$ cat config.mk
export PLATFORM = ihp-sg13g2
export DESIGN_NAME = vector_subtraction_pipe
export DESIGN_NICKNAME = d
export VERILOG_FILES = /design/src/rtl/vector_subtraction_pipe.sv
export SDC_FILE = /design/constraint.sdc
export NUM_CORES = 1
export LEC_CHECK = 0
export BUFFER_PORTS_ARGS = -buffer_cell sg13g2_buf_2
export CORE_UTILIZATION = 29
export CTS_BUF_LIST = sg13g2_buf_8
export CTS_CLUSTER_DIAMETER = 60
export DETAILED_ROUTE_END_ITERATION = 6
export SKIP_LAST_GASP = 1
export SLEW_MARGIN = 40
export SYNTH_ARGS = -nofsm -noshare
export SYNTH_HDL_FRONTEND = slang
export SYNTH_SLANG_ARGS = --single-unit
$ cat constraint.sdc
create_clock -name clk -period 3.95 [get_ports clk]
set_input_delay 0.5925 -clock clk [delete_from_list [all_inputs] [get_ports clk]]
set_output_delay 0.5925 -clock clk [all_outputs]
set_load 0.02 [all_outputs]
$ cat src/rtl/vector_subtraction_pipe.sv
// vector_subtraction_pipe: two-stage, valid/ready handshaked subtractor for
// packed vectors of NUM_COMP signed COMP_W-bit components (x in the LSBs).
// out_vector = in_vector_1 - in_vector_2 per component, with per-component
// signed overflow flags, a sticky overflow bit and a delivered-vector counter.
// Optional build macro: VECTOR_SUB_SATURATE_EN. When it is defined,
// overflowing components saturate instead of wrapping.
module vector_subtraction_pipe #(
  parameter int COMP_W   = 19,
  parameter int NUM_COMP = 3,
  parameter int CNT_W    = 16,
  localparam int VEC_W   = COMP_W * NUM_COMP
) (
  input  logic                clk,
  input  logic                rst,
  input  logic                in_valid,
  output logic                in_ready,
  input  logic [VEC_W-1:0]    in_vector_1,
  input  logic [VEC_W-1:0]    in_vector_2,
  output logic                out_valid,
  input  logic                out_ready,
  output logic [VEC_W-1:0]    out_vector,
  output logic [NUM_COMP-1:0] out_ovf,
  output logic                ovf_sticky,
  input  logic                clr_sticky,
  output logic [CNT_W-1:0]    vec_count
);

  logic                s1_valid_reg;
  logic [VEC_W-1:0]    s1_a_reg;
  logic [VEC_W-1:0]    s1_b_reg;
  logic                s2_valid_reg;
  logic [VEC_W-1:0]    s2_diff_reg;
  logic [NUM_COMP-1:0] s2_ovf_reg;
  logic                ovf_sticky_reg;
  logic [CNT_W-1:0]    vec_count_reg;

  logic                en1;
  logic                en2;
  logic                xfer;
  logic [VEC_W-1:0]    diff_next;
  logic [NUM_COMP-1:0] ovf_next;

  // A stage may advance when it is empty or the stage after it is moving.
  assign en2      = !s2_valid_reg || out_ready;
  assign en1      = !s1_valid_reg || en2;
  assign in_ready = en1;
  assign xfer     = s2_valid_reg && out_ready;

  // Per-component subtract on one extra bit; the top two bits disagree
  // exactly when the true difference does not fit in COMP_W bits.
  for (genvar gi = 0; gi < NUM_COMP; gi++) begin : g_comp
    logic signed [COMP_W:0] a_ext;
    logic signed [COMP_W:0] b_ext;
    logic signed [COMP_W:0] d;

    assign a_ext = {s1_a_reg[gi*COMP_W + COMP_W-1], s1_a_reg[gi*COMP_W +: COMP_W]};
    assign b_ext = {s1_b_reg[gi*COMP_W + COMP_W-1], s1_b_reg[gi*COMP_W +: COMP_W]};
    assign d     = a_ext - b_ext;
    assign ovf_next[gi] = d[COMP_W] ^ d[COMP_W-1];

`ifdef VECTOR_SUB_SATURATE_EN
    // The extra sign bit tells which rail to clamp to.
    assign diff_next[gi*COMP_W +: COMP_W] =
      !ovf_next[gi] ? d[COMP_W-1:0] :
      (d[COMP_W] ? {1'b1, {(COMP_W-1){1'b0}}} : {1'b0, {(COMP_W-1){1'b1}}});
`else
    assign diff_next[gi*COMP_W +: COMP_W] = d[COMP_W-1:0];
`endif
  end

  // Stage 1: capture the operand pair on an accepted input.
  always_ff @(posedge clk or posedge rst) begin
    if (rst) begin
      s1_valid_reg <= 1'b0;
      s1_a_reg     <= '0;
      s1_b_reg     <= '0;
    end else if (en1) begin
      s1_valid_reg <= in_valid;
      if (in_valid) begin
        s1_a_reg <= in_vector_1;
        s1_b_reg <= in_vector_2;
      end
    end
  end

  // Stage 2: register the difference and flags; data only moves with a valid
  // vector so the held output stays put across bubbles.
  always_ff @(posedge clk or posedge rst) begin
    if (rst) begin
      s2_valid_reg <= 1'b0;
      s2_diff_reg  <= '0;
      s2_ovf_reg   <= '0;
    end else if (en2) begin
      s2_valid_reg <= s1_valid_reg;
      if (s1_valid_reg) begin
        s2_diff_reg <= diff_next;
        s2_ovf_reg  <= ovf_next;
      end
    end
  end

  // Status: count completed transfers; an overflowing transfer beats a clear.
  always_ff @(posedge clk or posedge rst) begin
    if (rst) begin
      ovf_sticky_reg <= 1'b0;
      vec_count_reg  <= '0;
    end else begin
      if (xfer) begin
        vec_count_reg <= vec_count_reg + 1'b1;
      end
      if (xfer && (|s2_ovf_reg)) begin
        ovf_sticky_reg <= 1'b1;
      end else if (clr_sticky) begin
        ovf_sticky_reg <= 1'b0;
      end
    end
  end

  assign out_valid  = s2_valid_reg;
  assign out_vector = s2_diff_reg;
  assign out_ovf    = s2_ovf_reg;
  assign ovf_sticky = ovf_sticky_reg;
  assign vec_count  = vec_count_reg;

endmodule

# Word level (Yosys, flattened, before mapping)
# Index checks and enable logic that the tools add are counted.
word_totals:
  register_bits: 193
  output_inout_bits: 79
classes:
  addsub: 4
  muxes: 2
  bitwise: 3
  n_reduce_logical: 10
ops:
  columns: ["op", "n"]
  rows:
  - ["$sub A19 B19 Y20", 3]
  - ["$add A16 B1 Y16 const B", 1]
  - ["$reduce_and A2 Y1", 2]
  - ["$reduce_or A3 Y1", 1]
  - ["$xor A1 B1 Y1", 3]
  - ["$logic_and A1 B1 Y1", 2]
  - ["$logic_not A1 Y1", 2]
  - ["$logic_or A1 B1 Y1", 2]
  - ["$mux W1", 2]
  - ["$reduce_bool A2 Y1", 1]

# Longest topological paths before layout
# Gate-level depths: netlist of the first run.
depth:
  ltp_word: 4
  depth_mapped: 12
  mapped_depth_nobuf: 11

# Least setup slack after synthesis of the first run
# OpenSTA, ideal clock, no wires.
synth_timing:
  path_kind: "input to register"
  from: "in out_ready"
  to: "reg vec_count_reg[15], in the netlist vec_count[15]"
  arrival_time_ps: 1917
  t_required_ps: 3826
  setup_slack_ps: 1909
  cell_stages: 11
  path_buffers: 0
  path_cell_list: "nand4_1 > nor2_1 > and2_1 > and3_1 > and2_1 > nand3_1 > nor2_1 > nand3_1 > nor2_2 > nand3_1 > xnor2_1"
synth_via:
  elab_chain_cells: 1
synth_lines:
  columns: ["item", "line_no", "text"]
  rows:
  - ["start: declaration", "20", "input logic out_ready,"]
  - ["$logic_and A1 B1 Y1", "47", "assign xfer = s2_valid_reg && out_ready;"]
  - ["end signal: assignment", "109", "vec_count_reg <= vec_count_reg + 1'b1;"]
  - ["end: declaration", "35", "logic [CNT_W-1:0] vec_count_reg;"]
# Every way passes these cells.
# A chain may end at the register's enable or synchronous reset.

# Worst setup path in the final report of the first run
layout_timing:
  from: "reg s1_a_reg[0]"
  to: "reg s2_ovf_reg[0], in the netlist out_ovf[0]"
layout_via:
  elab_chain_cells: 2
layout_lines:
  columns: ["item", "line_no", "text"]
  rows:
  - ["start: declaration", "29", "logic [VEC_W-1:0] s1_a_reg;"]
  - ["start signal: assignment", "80", "s1_a_reg <= in_vector_1;"]
  - ["$sub A19 B19 Y20", "58", "assign d = a_ext - b_ext;"]
  - ["$xor A1 B1 Y1", "59", "assign ovf_next[gi] = d[COMP_W] ^ d[COMP_W-1];"]
  - ["end signal: assignment", "97", "s2_ovf_reg <= ovf_next;"]
  - ["end: declaration", "33", "logic [NUM_COMP-1:0] s2_ovf_reg;"]
# Every way passes these cells.

==> results_dict.tcl, run 1 <==
set metrics [dict create \
    cts_made_buffers 49 \
    gp_congestion 0.517 \
    cp.arrival_ns 2.35 \
    antenna_found_initial 0 \
    critPathSlowestCell "a221oi_1" \
    floorplan.initialDensity 0.295 \
    root_buffer "buf_8" \
    filler_cell_count 3893 \
    whs_ns 0.277 \
    p_leak_nw 2620 \
    setup-violations-final 0 \
    cts-htree-levels 5 \
    fmax_mhz 460 \
    final_util 0.345 \
    grt_max_degree 17 \
    drt_iter0_markers 325 \
    tritoncts "done" \
    drive_gt1_frac 0.205 \
    holdPathStages 1 \
    cts_hold_buf 0 \
    critPathKind "register to register" \
    clock_latency_ns 0.32 \
    area_delta_synth_final_pct 17.2 \
    synth_area_sq_mm 0.0180 \
    cts_buffer_depth 3 \
    ys_seq_elements 193 \
    core_area_sq_mm 0.0610 \
    failed_checks "fanout limit" \
    rsz0062_at_grt "no" \
    finClkSkew_ns 0.00990 \
    drv_fanout 1 \
    status "finished, violations left" \
    crit_path_start_kind "register" \
    wl_um 36600 \
    hold_end "vec_count[15]$_DFFE_PP0P_" \
    viasPerCell 5.85 \
    ys_types 34 \
    max_slew.worst_pin.slew_ns 0.487 \
    hp-start "vec_count[15]$_DFFE_PP0P_" \
    finalNetCount 1361 \
    power.density_mw_per_mm2 305 \
    hold_viol_final 0 \
    peakVddDrop_v 0.00259 \
    path_common_cell "a221oi_1" \
    post_cts.repair.setup_buffers 0 \
    fin_setup_tns_ns 0 \
    io_buffers 197 \
    synth_cells 971 \
    wl_per_cell_um 29.5 \
    path_clk_slew_ns 0.03 \
    worstPathCellList "nand2b_2, a221oi_1, inv_1, a221oi_1, or4_1, nand4_1, nand4_1, a221oi_1, nand3b_1, mux2_1, o21ai_1" \
    die_area_sq_mm 0.0806 \
    vias 7255 \
    io_pins 198 \
    r2r_cells 11 \
    dp_hpwl_um 29200 \
    finalCriticalPeriod_ns 2.17 \
    yosysMostFrequentCell "dfrbpq_1" \
    synth.yosys.seq_area_share 0.526 \
    avgSynthCellArea_sq_um 18.5 \
    worstPathMaxFanout 6 \
    cap_violations 0 \
    cpPeakStageDelay_ns 0.42 \
    route.detailed.drc 0 \
    maxSlewHeadroom 0.806 \
    fp.dieH_um 284 \
    cts.sink_count 193 \
    synth_top_area_cell "dfrbpq_1" \
    grt_usage 0.0599 \
    r2r-end "out_ovf[0]$_DFFE_PP0P_" \
    crit_path_end_kind "register" \
    antenna_left 0 \
    synth_nets 1090 \
    rows 65 \
    maxSlewViolCount 0 \
    r2r_start "s1_a_reg[0]$_DFFE_PP0P_" \
    first_global_vias 7685 \
    taps 0 \
    first_pass_iters 4 \
    worstPathRequired_ns 4.13 \
    synth_top_cell_area_share 0.526 \
    hp-class "register to register" \
    synth.top_cells.by_count "dfrbpq_1 (193), mux2_1 (121), nand2_1 (94), o21ai_1 (92), xnor2_1 (78)" \
    grt_pass1_wl_um 55000 \
    synth_area_leaders "dfrbpq_1 (53%), mux2_1 (12%), xnor2_1 (6.3%), o21ai_1 (4.6%), nand2_1 (3.8%)" \
    ys.flop_type "dfrbpq_1" \
    antenna_cells 0 \
    period_share 0.550 \
    reg2reg_slack_ns 1.78 \
    fp.dieW_um 284 \
    cts-resized-gates 0 \
    ys_warn_count 1 \
    gr-total-overflow 0 \
]
[worst max path at each step]
stage	endpoint	startpoint	depth (start not counted)
4_1_cts	out_ovf[0]$_DFFE_PP0P_	s1_a_reg[0]$_DFFE_PP0P_	11
3_5_place_dp	vec_count[15]$_DFFE_PP0P_	out_ready	12
3_3_place_gp	vec_count[15]$_DFFE_PP0P_	out_ready	12
6_report	out_ovf[0]$_DFFE_PP0P_	s1_a_reg[0]$_DFFE_PP0P_	11
5_1_grt	out_ovf[0]$_DFFE_PP0P_	s1_a_reg[0]$_DFFE_PP0P_	11
2_1_floorplan	out_ovf[0]$_DFFE_PP0P_	rst	1
[metal layers]
metal / vias to the layer above / wire (um) / GRT usage
Metal3: 41 / 16900 / 0.101
Metal1: 3978 / - / -
Metal2: 3236 / 19500 / 0.143
Metal4: 0 / 174 / 0
Metal5: - / 0 / 0
[final cells by class]
cell class / count / area (sq um) / share of cell area
flip-flops and latches: 193 / 9450 / 0.449
multi-input cells: 690 / 7930 / 0.377
clock inverters: 1 / 5.44 / 0.000259
clock buffers: 49 / 1160 / 0.0549
inverters: 46 / 252 / 0.0120
repair buffers: 262 / 2260 / 0.107
[logic make-up (layout without fill, tap and decap cells)]
kind of cell,after synthesis,count (layout),share of synthesized area
mux,121,121,0.122
buf+inv,88,358,0.0323
flops,193,193,0.526
simple gates,306,306,0.148
xor+xnor,103,103,0.0832
compound gates,160,160,0.0876
[cells in the final DEF (no fill, tap or decap), drive strengths merged]
master	instances
nand2b	56
or2	7
mux2	121
dfrbpq	193
nand2	95
or3	1
and2	14
xnor2	78
and3	1
o21ai	92
nand3	17
nand4	15
nor2	29
nor3	10
xor2	25
or4	4
a21oi	40
inv	47
a221oi	11
a22oi	6
nand3b	7
nor2b	48
buf	311
a21o	11
nor4	2
[critical path, delay by kind of cell (launching register included)]
family | cells | cell delay (ns)
AO/OA/AOI/OAI | 4 | 0.74
flip-flops | 1 | 0.18
multiplexers | 1 | 0.18
buffers and inverters | 1 | 0.07
AND/OR/NAND/NOR | 5 | 0.85
[power breakdown]
group	internal, mW	total, mW	switching, mW
sequential	3.23	3.48	0.243
combinational	0.682	1.47	0.784
clock	0.910	1.48	0.570
[metrics by stage]
stage / cells / area, sq um / total power [mW] / setup WS, ns
2_1_floorplan: 971 / 18000 / 4.46 / 1.49
3_3_place_gp: 1191 / 19900 / 4.96 / 1.65
3_5_place_dp: 1191 / 19900 / 4.99 / 1.67
4_1_cts: 1241 / 21100 / 6.50 / 1.78
5_1_grt: 1241 / 21100 / 6.76 / 1.50
6_report: 1241 / 21100 / 6.43 / 1.78
No activity file was read; power rests on OpenSTA's default activity.
==> run 2: changes to the inputs <==
Clock period 3.95 ns to 2.13 ns, I/O delays scaled along.
==> run 2 against run 1 <==
  * First-iteration DRC count down 18%
  * Final cell count increased by 1.0%
  * Highest routed layer unchanged
  * Core utilization is 0.28 points higher
  * The run still ends with fanout limit unresolved
  * Worst hold slack got worse by 0.083 ns
  * Total power is 86% higher
  * Worst setup slack worse by 1.6 ns
  * Combinational power up 86%
==> results_dict.tcl, run 2 (same netlist as run 1, synthesis figures left out) <==
set metrics [dict create \
    status "finished, violations left" \
    failed_checks "fanout limit" \
    cts-resized-gates 0 \
    worstPathMaxFanout 6 \
    fin_setup_tns_ns 0 \
    cts-htree-levels 5 \
    holdPathStages 2 \
    max_slew.worst_pin.slew_ns 0.294 \
    wl_per_cell_um 29.5 \
    route.detailed.drc 0 \
    die_area_sq_mm 0.0806 \
    layout_common_cells "buf_2 (210), dfrbpq_1 (193), mux2_1 (121)" \
    fp.dieW_um 284 \
    finalNetCount 1374 \
    grt_max_degree 17 \
    rows 65 \
    drive_gt1_frac 0.217 \
    pre_cts_slack_ns 0.121 \
    setup-violations-final 0 \
    peakVddDrop_v 0.00885 \
    finalCriticalPeriod_ns 1.99 \
    viasPerCell 5.89 \
    cp.arrival_ns 2.20 \
    maxSlewHeadroom 0.883 \
    maxSlewViolCount 0 \
    p_leak_nw 2620 \
    wl_um 37000 \
    critPathKind "register to register" \
    cts.sink_count 193 \
    cp_num_cells 12 \
    total_power_mw 11.9 \
    first_global_vias 7842 \
    io_pins 198 \
    worstPathCellList "nand2b_2, o21ai_1, o21ai_1, a221oi_1, buf_1, nor3_2, o21ai_1, a21oi_1, o21ai_1, a21oi_2, mux2_1, nand2_2" \
    r2r_cells 12 \
    cts_buffer_depth 3 \
    crit_path_end_kind "register" \
    dp_hpwl_um 29900 \
    io_buffers 197 \
    tritoncts "done" \
    crit_family "compound AO/OA/AOI/OAI gates" \
    path_common_cell "o21ai_1" \
    grt_use_metal4 0 \
    hold_viol_final 0 \
    critical_path_buf_inv_count 1 \
    fmax_mhz 502 \
    area_delta_synth_final_pct 18.2 \
    worstPathRequired_ns 2.33 \
    rsz0062_at_grt "no" \
    busiest_layer "Metal2" \
    first_pass_iters 4 \
    antenna_left 0 \
    hp-class "primary input to register" \
    grt_use_metal3 0.0992 \
    fp.dieH_um 284 \
    drv_fanout 1 \
    critPathSlowestCell "o21ai_1" \
    finClkSkew_ns 0.00921 \
    whs_ns 0.194 \
    clock_latency_ns 0.32 \
    cap_violations 0 \
    worst_slack_ns 0.137 \
    power.density_mw_per_mm2 562 \
    path_clk_slew_ns 0.03 \
    drt_iter0_markers 265 \
    period_share 0.936 \
    cts_made_buffers 49 \
    cpPeakStageDelay_ns 0.27 \
    antenna_found_initial 0 \
    vias 7382 \
    floorplan.initialDensity 0.295 \
    antenna_cells 0 \
    crit_path_start_kind "register" \
    taps 0 \
    core_area_sq_mm 0.0610 \
    root_buffer "buf_8" \
    gp_congestion 0.513 \
    grt_pass1_wl_um 55600 \
    use_metal2 0.148 \
    grt_usage 0.0605 \
    final_common_cell "buf_2" \
    gr-total-overflow 0 \
]
-- run 2: worst paths after layout --
path / startpoint / end / slack, ns
setup / recovery: s1_a_reg[0]$_DFFE_PP0P_ / out_vector[13]$_DFFE_PP0P_ / 0.14
hold / removal: in_vector_2[23] / s1_b_reg[23]$_DFFE_PP0P_ / 0.19
setup reg to reg: s1_a_reg[0]$_DFFE_PP0P_ / out_vector[13]$_DFFE_PP0P_ / 0.14
hold reg to reg: out_vector[38]$_DFFE_PP0P_ / out_vector[38]$_DFFE_PP0P_ / 0.28
max in group asynchronous: rst / s1_b_reg[12]$_DFFE_PP0P_ / 1.21
min in group asynchronous: rst / out_vector[32]$_DFFE_PP0P_ / 0.38
-- run 2: metal layers --
layer,routed length (um),part of all wire
Metal4,577,0.016
Metal3,16500,0.44
Metal2,20000,0.54
Metal5,0,0
-- run 2: cell type report --
class                   count  area [sq um]
clock inverters             1          5.44
multi-input cells         690          7930
repair buffers            275          2420
inverters                  46           256
clock buffers              49          1160
flip-flops and latches    193          9450
fillers                  3851         39700
-- run 2: timing repair --
item	4_1_cts	5_1_grt
setup endpoints to repair	0	2
setup buffers	0	2
hold buffers	0	0
hold endpoints to repair	0	0
-- run 2: worst register-to-register path, delay by kind of cell, from the launching register on --
kind                   cells  stage delay, ns
AO/OA/AOI/OAI              7            1.10
AND/OR/NAND/NOR            3            0.28
flip-flops                 1            0.19
buffers and inverters      1            0.18
multiplexers               1            0.16
-- run 2: report_power, final --
part	internal (mW)	total (mW)	switching, mW
combinational	1.28	2.74	1.45
sequential	6.00	6.46	0.457
clock	1.69	2.74	1.05
-- run 2: stage by stage --
step	std cells	instance area [sq um]	utilization
floorplan	971	18000	-
global placement	1202	20000	0.329
detailed placement	1202	20000	0.329
CTS	1252	21200	0.348
global route	1254	21200	0.348
finish	1254	21200	0.348
